File: config.mk
export PLATFORM = asap7
export DESIGN_NAME = seq_serializer
export DESIGN_NICKNAME = d
export VERILOG_FILES = /design/src/rtl/seq_pkg.sv /design/src/rtl/seq_serializer.sv
export SDC_FILE = /design/constraint.sdc
export NUM_CORES = 1
export LEC_CHECK = 0
export ABC_CLOCK_PERIOD_IN_PS = 730
export BUFFER_PORTS_ARGS = -buffer_cell BUFx2_ASAP7_75t_R
export CAP_MARGIN = 20
export CORE_MARGIN = 0.5
export CORE_UTILIZATION = 25
export CORNER = TC
export CTS_BUF_LIST = BUFx4_ASAP7_75t_R
export DETAILED_ROUTE_END_ITERATION = 8
export GPL_TIMING_DRIVEN = 0
export SLEW_MARGIN = 20
export SYNTH_ARGS = -nofsm -noshare
export SYNTH_HDL_FRONTEND = slang
export SYNTH_SLANG_ARGS = --single-unit
export TNS_END_PERCENT = 20
File: constraint.sdc
# times in ps, capacitances in fF
create_clock -name clk -period 730 [get_ports clk]
set_input_delay 109.5 -clock clk [delete_from_list [all_inputs] [get_ports clk]]
set_output_delay 109.5 -clock clk [all_outputs]
set_load 5 [all_outputs]
File: src/rtl/seq_pkg.sv
// Shared types and constants for the serial pattern feeder.
package seq_pkg;

    // Serializer control states: waiting for a word, or streaming one out.
    typedef enum logic {
        IDLE  = 1'b0,
        SHIFT = 1'b1
    } state_t;

    // Default parallel word width.
    localparam int DEFAULT_WIDTH = 8;

    // Width of the saturating sent-word counter.
    localparam int WORDS_SENT_W = 16;

endpackage : seq_pkg

File: src/rtl/seq_serializer.sv
// Parallel-to-serial feeder for the sequence detector: valid/ready word input,
// one bit per clock out, with a one-entry holding register so consecutive
// words stream without a gap, a stall enable and a saturating word counter.
module seq_serializer
    import seq_pkg::*;
#(
    parameter int   WIDTH     = DEFAULT_WIDTH,
    parameter bit   MSB_FIRST = 1'b1,
    parameter logic IDLE_BIT  = 1'b0
) (
    input  logic                    clk,
    input  logic                    rst_n,
    input  logic [WIDTH-1:0]        in_data,
    input  logic                    in_valid,
    output logic                    in_ready,
    input  logic                    en,
    output logic                    ser_out,
    output logic                    ser_valid,
    output logic                    ser_last,
    output logic                    busy,
    output logic [WORDS_SENT_W-1:0] words_sent
);

    localparam int               CNT_W    = (WIDTH > 1) ? $clog2(WIDTH) : 1;
    localparam logic [CNT_W-1:0] LAST_CNT = CNT_W'(WIDTH - 1);

    state_t                  state_reg, state_next;
    logic [WIDTH-1:0]        sr_reg, sr_next;
    logic [CNT_W-1:0]        cnt_reg, cnt_next;
    logic [WIDTH-1:0]        hold_reg, hold_next;
    logic                    hold_full_reg, hold_full_next;
    logic [WORDS_SENT_W-1:0] words_sent_reg, words_sent_next;

    logic [WIDTH-1:0]        sr_shifted;
    logic                    cur_bit;
    logic                    at_last;
    logic                    accept;
    logic                    bypass;

    // Shift register advanced one position toward the output end.
    genvar gi;
    generate
        for (gi = 0; gi < WIDTH; gi++) begin : g_shift
            if (MSB_FIRST) begin : g_msb
                if (gi == 0) begin : g_fill
                    assign sr_shifted[gi] = 1'b0;
                end else begin : g_move
                    assign sr_shifted[gi] = sr_reg[gi-1];
                end
            end else begin : g_lsb
                if (gi == WIDTH - 1) begin : g_fill
                    assign sr_shifted[gi] = 1'b0;
                end else begin : g_move
                    assign sr_shifted[gi] = sr_reg[gi+1];
                end
            end
        end
    endgenerate

    assign cur_bit  = MSB_FIRST ? sr_reg[WIDTH-1] : sr_reg[0];
    assign at_last  = (cnt_reg == LAST_CNT);
    assign in_ready = !hold_full_reg;
    assign accept   = in_valid && in_ready;
    // A word arriving on the completing edge goes straight into sr when hold is empty.
    assign bypass   = (state_reg == SHIFT) && en && at_last && !hold_full_reg;

    assign ser_valid  = (state_reg == SHIFT) && en;
    assign ser_out    = ser_valid ? cur_bit : IDLE_BIT;
    assign ser_last   = ser_valid && at_last;
    assign busy       = (state_reg == SHIFT) || hold_full_reg;
    assign words_sent = words_sent_reg;

    // State register; reset discards both the in-flight and the held word.
    always_ff @(posedge clk or negedge rst_n) begin
        if (!rst_n) begin
            state_reg      <= IDLE;
            sr_reg         <= '0;
            cnt_reg        <= '0;
            hold_reg       <= '0;
            hold_full_reg  <= 1'b0;
            words_sent_reg <= '0;
        end else begin
            state_reg      <= state_next;
            sr_reg         <= sr_next;
            cnt_reg        <= cnt_next;
            hold_reg       <= hold_next;
            hold_full_reg  <= hold_full_next;
            words_sent_reg <= words_sent_next;
        end
    end

    // Next-state logic: load, shift, word completion with source selection, hold fill.
    always_comb begin
        state_next      = state_reg;
        sr_next         = sr_reg;
        cnt_next        = cnt_reg;
        hold_next       = hold_reg;
        hold_full_next  = hold_full_reg;
        words_sent_next = words_sent_reg;

        case (state_reg)
            IDLE: begin
                if (accept) begin
                    sr_next    = in_data;
                    cnt_next   = '0;
                    state_next = SHIFT;
                end
            end
            SHIFT: begin
                if (en) begin
                    if (!at_last) begin
                        sr_next  = sr_shifted;
                        cnt_next = cnt_reg + CNT_W'(1);
                    end else begin
                        if (words_sent_reg != '1) begin
                            words_sent_next = words_sent_reg + WORDS_SENT_W'(1);
                        end
                        cnt_next = '0;
                        if (hold_full_reg) begin
                            sr_next        = hold_reg;
                            hold_full_next = 1'b0;
                        end else if (accept) begin
                            sr_next = in_data;
                        end else begin
                            state_next = IDLE;
                        end
                    end
                end
                // Any accepted word not taken by the bypass path waits in hold.
                if (accept && !bypass) begin
                    hold_next      = in_data;
                    hold_full_next = 1'b1;
                end
            end
            default: begin
                state_next = IDLE;
            end
        endcase
    end

endmodule : seq_serializer
==> results.py, run 1 <==
metrics = {
    "worst_setup_path": {
        "crit_top_cell": "OR3x2",
        "worst-path-buf-inv": 2,
        "rr_startpoint": "hold_full_reg",
        "path_delay_family": "simple AND/OR/NAND/NOR gates",
        "max_stage_delay_ps": 82,
        "critical_path.startpoint": "cnt_reg[0]",
        "cp-end-kind": "output pin",
        "critPathArrivalTime_ps": 295,
        "worst_path_max_delay_cell": "DFFASRHQNx1",
        "crit_type": "reg -> out",
        "cp_cell_sequence": "OR3x2 > OR3x2 > INVx2 > BUFx2",
        "path_max_fanout": 9,
        "critPathRequiredTime_ps": 621,
        "crit_path_start_kind": "register",
    },
    "cts": {
        "cts-htree-levels": 2,
        "cts_buffers": 5,
        "hold_buffers": 0,
        "clk_pin_slew_ps": 21,
        "cts_tree": "done",
        "cts-resized-gates": 0,
        "cts_sinks": 37,
        "cts_buffer_depth": 2,
        "insertion_delay_ps": 56,
        "root_buffer": "BUFx4",
        "cts_setup_buffers": 0,
    },
    "power": {
        "p_leak_nw": 25.0,
        "clock_power_share_pct": 11.4,
        "p_total_mw": 0.304,
        "switchingPower_mw": 0.126,
        "power_frac_seq_pct": 39.5,
        "power_density_nw_per_um2": 7850,
        "combPwrFrac_pct": 49.2,
        "p_int_mw": 0.178,
        "swShare_pct": 41.4,
        "vdd_drop_max_mv": 1.73,
    },
    "routing": {
        "drcViolationCount": 0,
        "viasPerCell": 6.01,
        "wl_um": 638,
        "drtIter0Drc": 60,
        "wl_m3_um": 325,
        "avgRoutedWirePerCell_um": 1.70,
        "num_vias": 2259,
        "m4WireLength_um": 38,
        "postRouteAntennaNets": 0,
        "wl_m2_um": 250,
        "firstDrtPassIters": 2,
    },
    "place": {
        "dp_slack_ps": 362,
        "dp.final_hpwl_um": 450,
        "dpl-instance-area_um2": 38.1,
        "place_inst": 369,
        "port_buffers": 30,
        "gp_congestion": 0.516,
    },
    "grt": {
        "grt_pass1_wl_um": 1020,
        "grt_max_degree": 38,
        "track_usage_pct": 5.41,
        "grt_pass1_vias": 2068,
        "grt_overflow": 0,
    },
    "sta": {
        "finalSetupViolCount": 0,
        "fin_hold_ws_ps": 59.4,
        "clock.fmax_mhz": 2470,
        "min_period_ps": 404,
        "fin_skew_ps": 3.47,
        "min_period_over_period_pct": 55.4,
        "rsz0062_at_grt": "false",
        "finalMaxSlewViolations": 0,
        "finalWorstSetupSlack_ps": 326,
        "hold_viol_final": 0,
        "worstMarginPinSlew_ps": 158,
        "slew_headroom_pct": 50.6,
        "setup_tns_ps": 0,
    },
    "final_layout": {
        "fin_cells": 376,
        "final_util_pct": 31.2,
        "syn2layout_area_growth_pct": 21.4,
        "largest_reg_flops": 16,
        "antennaDiodeCount": 0,
        "final_area_um2": 38.8,
        "layout-drive-gt1-share_pct": 31.3,
        "layout.nets": 306,
    },
    "yosys": {
        "yosys_warnings": 1,
        "yosysSeqAreaShare_pct": 43.9,
        "synth-simple-area-share_pct": 18.2,
        "synthesis.instances": 221,
        "netlist_area_um2": 31.9,
        "syn_avg_cell_area_um2": 0.145,
        "synthXorXnorAreaFrac_pct": 7.80,
        "synth_cell_types": 33,
        "ys_seq_elements": 37,
        "synthAdderAreaFrac_pct": 0,
        "synth-compound-area-share_pct": 22.9,
        "synth_comb_area_leader": "compound AO/OA/AOI/OAI gates",
    },
    "run_status": {
        "status": "complete, no violations",
    },
    "floorplan": {
        "die_y_um": 12.3,
        "num_rows": 41,
        "die_area_um2": 151,
        "io_pins": 33,
        "dieWidth_um": 12.3,
        "fp.coreArea_um2": 124,
        "initial_utilization_pct": 25.7,
    },
    "worst_hold_path": {
        "hold_class": "reg -> reg",
        "min_from": "words_sent[15]",
    },
    "run": {
        "maxCapViolCount": 0,
    },
}
routing by layer:
metal	share of wire, %	track usage [%]	up-vias
M5	3.8	2.05	0
M1	-	-	855
M2	39	12.2	1271
M3	51	10.8	102
M4	6.0	1.52	31
M6	0	0	0
M7	0	0	-
kinds of logic (layout without fill, tap and decap cells):
kind of cell | after synthesis | after routing
other | 1 | 37
AOI/OAI and AO/OA | 64 | 64
buffers and inverters | 42 | 79
DFF | 37 | 37
xor gates and xnor gates | 15 | 15
and+or+nand+nor | 62 | 62
worst paths after layout:
path | endpoint | slack [ps] | depth (start not counted)
min in group asynchronous | words_sent[14] | 80 | 1
max | ser_last | 326 | 4
min reg2reg | words_sent[15] | 59 | 1
max in group asynchronous | hold_reg[4] | 619 | 1
min | words_sent[15] | 59 | 1
max reg2reg | hold_reg[1] | 415 | 5
power by group through the flow:
| stage | Combinational (mW) | Clock, mW | Sequential, mW |
|---|---|---|---|
| after floorplan | 0.124 | 0 | 0.119 |
| after global placement | 0.148 | 0 | 0.122 |
| after detailed placement | 0.149 | 0 | 0.122 |
| after CTS | 0.150 | 0.0354 | 0.120 |
| after global routing | 0.156 | 0.0375 | 0.122 |
| final | 0.150 | 0.0346 | 0.120 |
synth_stat cells:
master / count / area [µm²]
INVx1: 31 / 1.36
NOR3x1: 1 / 0.160
AND3x1: 5 / 0.437
AND2x2: 2 / 0.175
AO21x1: 19 / 1.66
OR3x1: 6 / 0.525
AOI21x1: 1 / 0.117
AO32x1: 2 / 0.233
OAI21x1: 5 / 0.583
TIEHIx1: 1 / 0.0437
OAI22x1: 7 / 1.02
OA21x2: 11 / 1.12
OR4x1: 8 / 0.816
OR4x2: 1 / 0.117
OR5x2: 1 / 0.131
NOR2x1: 8 / 0.700
BUFx3: 4 / 0.350
INVx2: 1 / 0.0583
BUFx6f: 1 / 0.146
AO221x1: 1 / 0.146
XNOR2x1: 6 / 1.05
OR5x1: 2 / 0.233
BUFx2: 5 / 0.365
DFFASRHQNx1: 37 / 14.0
AO31x2: 1 / 0.233
AO211x2: 1 / 0.233
NAND2x1: 19 / 1.66
XNOR2x2: 9 / 1.44
AO22x1: 6 / 0.787
OR3x2: 2 / 0.204
OA211x2: 10 / 1.17
AND5x1: 1 / 0.117
OR2x2: 6 / 0.525
layout make-up:
type                            instances  area, µm²
Tie cell                               37       1.62
Clock inverter                          1     0.0583
Buffer                                 10      0.860
Tap cell                               82       2.39
Multi-Input combinational cell        141       15.6
Timing Repair Buffer                   30       2.19
Inverter                               32       1.41
Fill cell                             579       85.6
Sequential cell                        37       14.0
Clock buffer                            6      0.612
placed cells by master, fill, tap and decap left out, drive strengths merged, types with 9 or more instances in the layout:
cell	instances
AO21	19
BUF	46
DFFASRHQN	37
INV	33
NAND2	19
OA21	11
OA211	10
OR4	9
TIEHI	37
XNOR2	15
Power figures use the tool's default switching activity.
==> run 2, diff against run 1 <==
--- a/config.mk
+++ b/config.mk
@@ -5,7 +5,8 @@
 export SDC_FILE = /design/constraint.sdc
 export NUM_CORES = 1
 export LEC_CHECK = 0
-export ABC_CLOCK_PERIOD_IN_PS = 730
+export ABC_AREA = 1
+export ABC_CLOCK_PERIOD_IN_PS = 345
 export BUFFER_PORTS_ARGS = -buffer_cell BUFx2_ASAP7_75t_R
 export CAP_MARGIN = 20
 export CORE_MARGIN = 0.5
==> constraint.sdc (replaced) <==
# times in ps, capacitances in fF
create_clock -name clk -period 345 [get_ports clk]
set_input_delay 51.75 -clock clk [delete_from_list [all_inputs] [get_ports clk]]
set_output_delay 51.75 -clock clk [all_outputs]
set_load 5 [all_outputs]
==> run 2 against run 1 <==
Compared with the run above:
- core utilization decreased by 0.41 points
- sequential share of layout area decreased by 2.8 points
- flip-flop and latch count unchanged
- global-route usage about the same
- critical path depth increased by 1
- count of clock-buffer cells in the layout unchanged
- cell count increased by 14%
- critical endpoint is now ser_out
==> results.py, run 2 <==
metrics = {
    "yosys": {
        "synthTopCellsByArea": "DFFASRHQNx1 40%, NAND2x1 12%, NOR2x1 7.8%, AO21x1 6.3%, OA21x2 4.7%",
        "synthesis.instances": 269,
        "synthArstFlopShare_pct": 100,
        "synthTopCellsByCount": "47 x NAND2x1, 37 x DFFASRHQNx1, 37 x INVx1",
        "synth.most_common_cell": "NAND2x1",
        "syn_avg_cell_area_um2": 0.130,
        "yosysTopAreaCell": "DFFASRHQNx1",
        "netlist_area_um2": 35.0,
        "yosysSeqAreaShare_pct": 40.1,
        "synth_cell_types": 25,
        "netlist.area_leader.share_pct": 40.1,
        "ys_seq_elements": 37,
        "synthFlopType": "DFFASRHQNx1",
        "yosys_warnings": 1,
    },
    "grt": {
        "track_usage_pct": 5.40,
        "grt_pass1_wl_um": 1120,
        "grt_pass1_vias": 2326,
        "grt_max_degree": 38,
        "grt_overflow": 0,
    },
    "routing": {
        "num_vias": 2441,
        "postRouteAntennaNets": 0,
        "drcViolationCount": 0,
        "wl_m3_um": 342,
        "drtIter0Drc": 39,
        "viasPerCell": 5.68,
        "avgRoutedWirePerCell_um": 1.59,
        "m4WireLength_um": 43,
        "firstDrtPassIters": 4,
        "wl_m2_um": 272,
        "wl_um": 682,
    },
    "cts": {
        "cts-resized-gates": 0,
        "root_buffer": "BUFx4",
        "cts_tree": "done",
        "insertion_delay_ps": 57,
        "cts_sinks": 37,
        "cts_setup_buffers": 0,
        "clk_pin_slew_ps": 24,
        "cts_buffer_depth": 2,
        "cts_buffers": 5,
        "hold_buffers": 0,
        "cts-htree-levels": 2,
    },
    "final_layout": {
        "antennaDiodeCount": 0,
        "layout.nets": 355,
        "layout_commonest_cell": "NAND2x1",
        "largest_reg_flops": 16,
        "syn2layout_area_growth_pct": 20.3,
        "num-fill-cells": 637,
        "multiInputGateArea_um2": 18.3,
        "layout-drive-gt1-share_pct": 26.5,
        "final_cell_mix": "47 x NAND2x1, 37 x INVx1, 37 x DFFASRHQNx1, 37 x TIEHIx1, 35 x BUFx2",
        "regArea_um2": 14.0,
    },
    "sta": {
        "min_period_ps": 335,
        "finalMaxSlewViolations": 0,
        "setup_tns_ps": 0,
        "min_period_over_period_pct": 97.0,
        "fin_skew_ps": 3.40,
        "finalSetupViolCount": 0,
        "finalWorstSetupSlack_ps": 10.2,
        "rsz0062_at_grt": "false",
        "slew_headroom_pct": 46.4,
        "hold_viol_final": 0,
        "clock.fmax_mhz": 2990,
        "worstMarginPinSlew_ps": 171,
    },
    "power": {
        "p_leak_nw": 28.9,
        "power_frac_seq_pct": 36.7,
        "combPwrFrac_pct": 50.0,
        "switchingPower_mw": 0.257,
        "vdd_drop_max_mv": 2.74,
        "power_density_nw_per_um2": 14200,
        "p_int_mw": 0.338,
        "swShare_pct": 43.2,
        "clock_power_share_pct": 13.3,
    },
    "place": {
        "port_buffers": 31,
        "gp_congestion": 0.507,
        "dp_slack_ps": 37.3,
        "dp.final_hpwl_um": 502,
    },
    "worst_setup_path": {
        "reg2reg_slack_ps": 39,
        "cp-end-kind": "output pin",
        "path_max_fanout": 8,
        "crit_type": "reg -> out",
        "crit_path_start_kind": "register",
        "critPathArrivalTime_ps": 283,
        "critPathRequiredTime_ps": 293,
    },
    "floorplan": {
        "die_y_um": 12.8,
        "initial_utilization_pct": 25.6,
        "io_pins": 33,
        "num_rows": 43,
        "die_area_um2": 164,
        "fp.coreArea_um2": 137,
        "dieWidth_um": 12.8,
    },
    "worst_hold_path": {
        "hold_class": "in -> reg",
    },
    "run": {
        "maxCapViolCount": 0,
    },
    "run_status": {
        "status": "complete, no violations",
    },
}
-- run 2: cell types whose count changed in the layout (fill, tap and decap cells not counted), moves of 6 or more --
cell,before,now
OR4x1,8,1
XNOR2x2,9,0
OAI21x1,5,11
OR2x2,6,0
XNOR2x1,6,0
OAI22x1,7,0
INVx1,31,37
OA211x2,10,1
AOI21x1,1,11
AO22x1,6,0
AO21x1,19,25
NAND2x1,19,47
AND2x2,2,11
NOR2x1,8,31
-- run 2: path summary, 6_finish.rpt --
kind / startpoint / endpoint / cells past startpoint
max reg2reg: words_sent[1] / words_sent[12] / 7
max in group asynchronous: rst_n / words_sent[10] / 1
min in group asynchronous: rst_n / sr_reg[4] / 1
max: state_reg / ser_out / 5
min reg2reg: sr_reg[0] / sr_reg[0] / 1
min: in_data[7] / hold_reg[7] / 2
-- run 2: worst max-delay path, cell delays in order, from the launching register on --
cell and delay (ps):
DFFASRHQNx1 79, INVx2 33, AND2x4 33, INVx1 30, NOR2x1 17, BUFx2 30
-- run 2: power by group through the flow --
stage                     Clock [mW]  Sequential, mW  Combinational [mW]
after CTS                     0.0804           0.219               0.301
after global routing          0.0843           0.222               0.314
after detailed placement           0           0.223               0.300
final                         0.0789           0.218               0.298
after global placement             0           0.222               0.297
after floorplan                    0           0.220               0.254
-- run 2: cell type report --
type / count / share of cell area (%)
multi-input combinational: 183 / 43.6
clock buffer: 6 / 1.46
timing repair buffer: 31 / 5.37
inverter: 40 / 4.26
tap: 86 / 5.96
buffer: 8 / 1.80
tie: 37 / 3.85
clock inverter: 2 / 0.312
sequential: 37 / 33.4
-- run 2: cell families after synthesis --
| logic type | Yosys count | synth area share (%) |
|---|---|---|
| AO/OA/AOI/OAI | 68 | 20.4 |
| XOR/XNOR | 5 | 2.29 |
| buffers and inverters | 48 | 7.30 |
| flip-flops | 37 | 40.1 |
| other | 1 | 0.125 |
| AND/OR/NAND/NOR | 110 | 29.7 |
-- run 2: through the flow --
stage / utilization (%) / area [µm²] / power, mW / cells / hold slack [ps]
after floorplan: - / 36.5 / 0.474 / 305 / 30.6
after global placement: 30.2 / 41.3 / 0.519 / 422 / 59.5
after detailed placement: 30.2 / 41.3 / 0.522 / 422 / 59.0
after CTS: 30.8 / 42.0 / 0.600 / 430 / 16.4
after global routing: 30.8 / 42.0 / 0.621 / 430 / 14.5
final: 30.8 / 42.0 / 0.595 / 430 / 17.1
-- run 2: per-layer routing --
layer | vias up | share of wire (%) | track usage (%)
M2 | 1358 | 40 | 12.1
M1 | 956 | - | -
M3 | 99 | 50 | 10.8
M7 | - | 0 | 0
M5 | 0 | 3.4 | 1.56
M6 | 0 | 0 | 0
M4 | 28 | 6.3 | 1.86
==> run 3, diff against run 2 <==
--- a/config.mk
+++ b/config.mk
@@ -10,11 +10,13 @@
 export BUFFER_PORTS_ARGS = -buffer_cell BUFx2_ASAP7_75t_R
 export CAP_MARGIN = 20
 export CORE_MARGIN = 0.5
-export CORE_UTILIZATION = 25
+export CORE_UTILIZATION = 45
 export CORNER = TC
 export CTS_BUF_LIST = BUFx4_ASAP7_75t_R
+export CTS_CLUSTER_DIAMETER = 20
 export DETAILED_ROUTE_END_ITERATION = 8
 export GPL_TIMING_DRIVEN = 0
+export PLACE_DENSITY = 0.68
 export SLEW_MARGIN = 20
 export SYNTH_ARGS = -nofsm -noshare
 export SYNTH_HDL_FRONTEND = slang
==> constraint.sdc (replaced) <==
# times in ps, capacitances in fF
create_clock -name clk -period 345 [get_ports clk]
set_input_delay 51.75 -clock clk [delete_from_list [all_inputs] [get_ports clk]]
set_output_delay 51.75 -clock clk [all_outputs]
set_load 0.5 [all_outputs]
==> run 3 against run 2 <==
Compared with the run above:
- core utilization rose by 24 points
- count of clock-buffer cells in the layout fell by 1
- die area fell by 41%
- largest cell class unchanged
- maximum frequency rose by 4.7%
- non-clock buffer count did not move
- sequential power barely moved
- sequential share of layout area rose by 0.54 points
- via count fell by 1.6%
- critical path depth did not move
- final area fell by 1.6%
==> results.py, run 3 (synthesized netlist as in run 2, its figures left out) <==
metrics = {
    "power": {
        "power_density_nw_per_um2": 13700,
        "vdd_drop_max_mv": 2.59,
        "p_leak_nw": 28.9,
    },
    "worst_setup_path": {
        "path_delay_family": "buffers and inverters",
        "critPathRequiredTime_ps": 293,
        "max_stage_delay_ps": 79,
        "critPathArrivalTime_ps": 268,
        "path_max_fanout": 8,
        "crit_path_start_kind": "register",
        "worst-path-buf-inv": 3,
        "cp_cell_sequence": "INVx2 > AND2x4 > INVx1 > NOR2x1 > BUFx2",
        "crit_type": "reg -> out",
        "cp-end-kind": "output pin",
        "worst_path_max_delay_cell": "DFFASRHQNx1",
    },
    "place": {
        "dp.final_hpwl_um": 456,
        "port_buffers": 31,
        "gp_congestion": 0.553,
        "dp_slack_ps": 37.3,
        "place_inst": 400,
    },
    "routing": {
        "postRouteAntennaNets": 0,
        "firstDrtPassIters": 4,
        "drtIter0Drc": 47,
        "avgRoutedWirePerCell_um": 1.53,
        "drcViolationCount": 0,
        "viasPerCell": 5.88,
        "num_vias": 2401,
        "wl_um": 624,
    },
    "floorplan": {
        "dieWidth_um": 9.81,
        "die_y_um": 9.81,
        "fp.coreArea_um2": 75.6,
        "die_area_um2": 96.3,
        "initial_utilization_pct": 46.3,
        "io_pins": 33,
        "num_rows": 32,
    },
    "grt": {
        "grt_overflow": 0,
        "grt_pass1_wl_um": 1070,
        "grt_pass1_vias": 2438,
        "grt_max_degree": 38,
        "track_usage_pct": 8.55,
    },
    "cts": {
        "cts_tree": "done",
        "cts-resized-gates": 0,
        "cts_sinks": 37,
        "cts_buffers": 5,
        "clk_pin_slew_ps": 24,
        "cts_buffer_depth": 2,
        "root_buffer": "BUFx4",
        "cts-htree-levels": 2,
        "insertion_delay_ps": 56,
        "hold_buffers": 0,
        "cts_setup_buffers": 0,
    },
    "sta": {
        "setup_tns_ps": 0,
        "slew_headroom_pct": 48.3,
        "min_period_over_period_pct": 92.7,
        "finalMaxSlewViolations": 0,
        "hold_viol_final": 0,
        "worstMarginPinSlew_ps": 165,
        "clock.fmax_mhz": 3130,
        "finalWorstSetupSlack_ps": 25.3,
        "finalSetupViolCount": 0,
        "rsz0062_at_grt": "false",
        "min_period_ps": 320,
        "fin_skew_ps": 3.15,
    },
    "final_layout": {
        "layout.nets": 355,
        "syn2layout_area_growth_pct": 18.3,
        "layout_commonest_cell": "NAND2x1",
        "fin_cells": 408,
        "final_cell_mix": "47 x NAND2x1, 37 x INVx1, 37 x DFFASRHQNx1, 37 x TIEHIx1, 35 x BUFx2",
        "final_util_pct": 54.7,
        "largest_reg_flops": 16,
        "layout-drive-gt1-share_pct": 26.5,
        "antennaDiodeCount": 0,
    },
    "run": {
        "maxCapViolCount": 0,
    },
    "run_status": {
        "status": "complete, no violations",
    },
    "worst_hold_path": {
        "hold_class": "in -> reg",
    },
}
run 3: routing by layer:
layer	track usage (%)	part of all wire [%]	routed length (µm)
M7	0	0	0
M6	0	0	0
M5	2.23	2.4	15
M4	2.31	5.4	34
M3	18.1	53	332
M2	18.8	39	241
run 3: worst paths after layout:
check	start	endpoint	slack, ps	depth (start not counted)
worst max-delay path	state_reg	ser_out	25	5
worst min-delay path	in_data[7]	hold_reg[7]	18	2
worst max register to register	words_sent[1]	words_sent[13]	38	7
worst min register to register	sr_reg[0]	sr_reg[0]	59	1
max in group asynchronous	rst_n	sr_reg[7]	289	1
min in group asynchronous	rst_n	words_sent[4]	23	1
run 3: cell type report:
type,instances,area (µm²)
well taps,64,1.87
clock inverters,3,0.204
clock buffers,5,0.510
multi-input cells,183,18.3
tie cells,37,1.62
fillers,447,34.2
inverters,40,1.79
plain buffers,8,0.758
repair buffers,31,2.26
flip-flops and latches,37,14.0
run 3: metrics by stage:
step	instance area (µm²)	total power, mW	hold slack [ps]
floorplan	36.5	0.451	30.6
global placement	40.7	0.494	59.6
detailed placement	40.7	0.498	60.9
CTS	41.4	0.571	16.8
global route	41.4	0.592	15.6
finish	41.4	0.569	17.9
run 3: where the power goes:
group | internal [mW] | switching [mW] | total [mW]
logic | 0.127 | 0.149 | 0.276
registers | 0.177 | 0.0416 | 0.218
clock network | 0.0291 | 0.0453 | 0.0744
total | 0.333 | 0.235 | 0.568
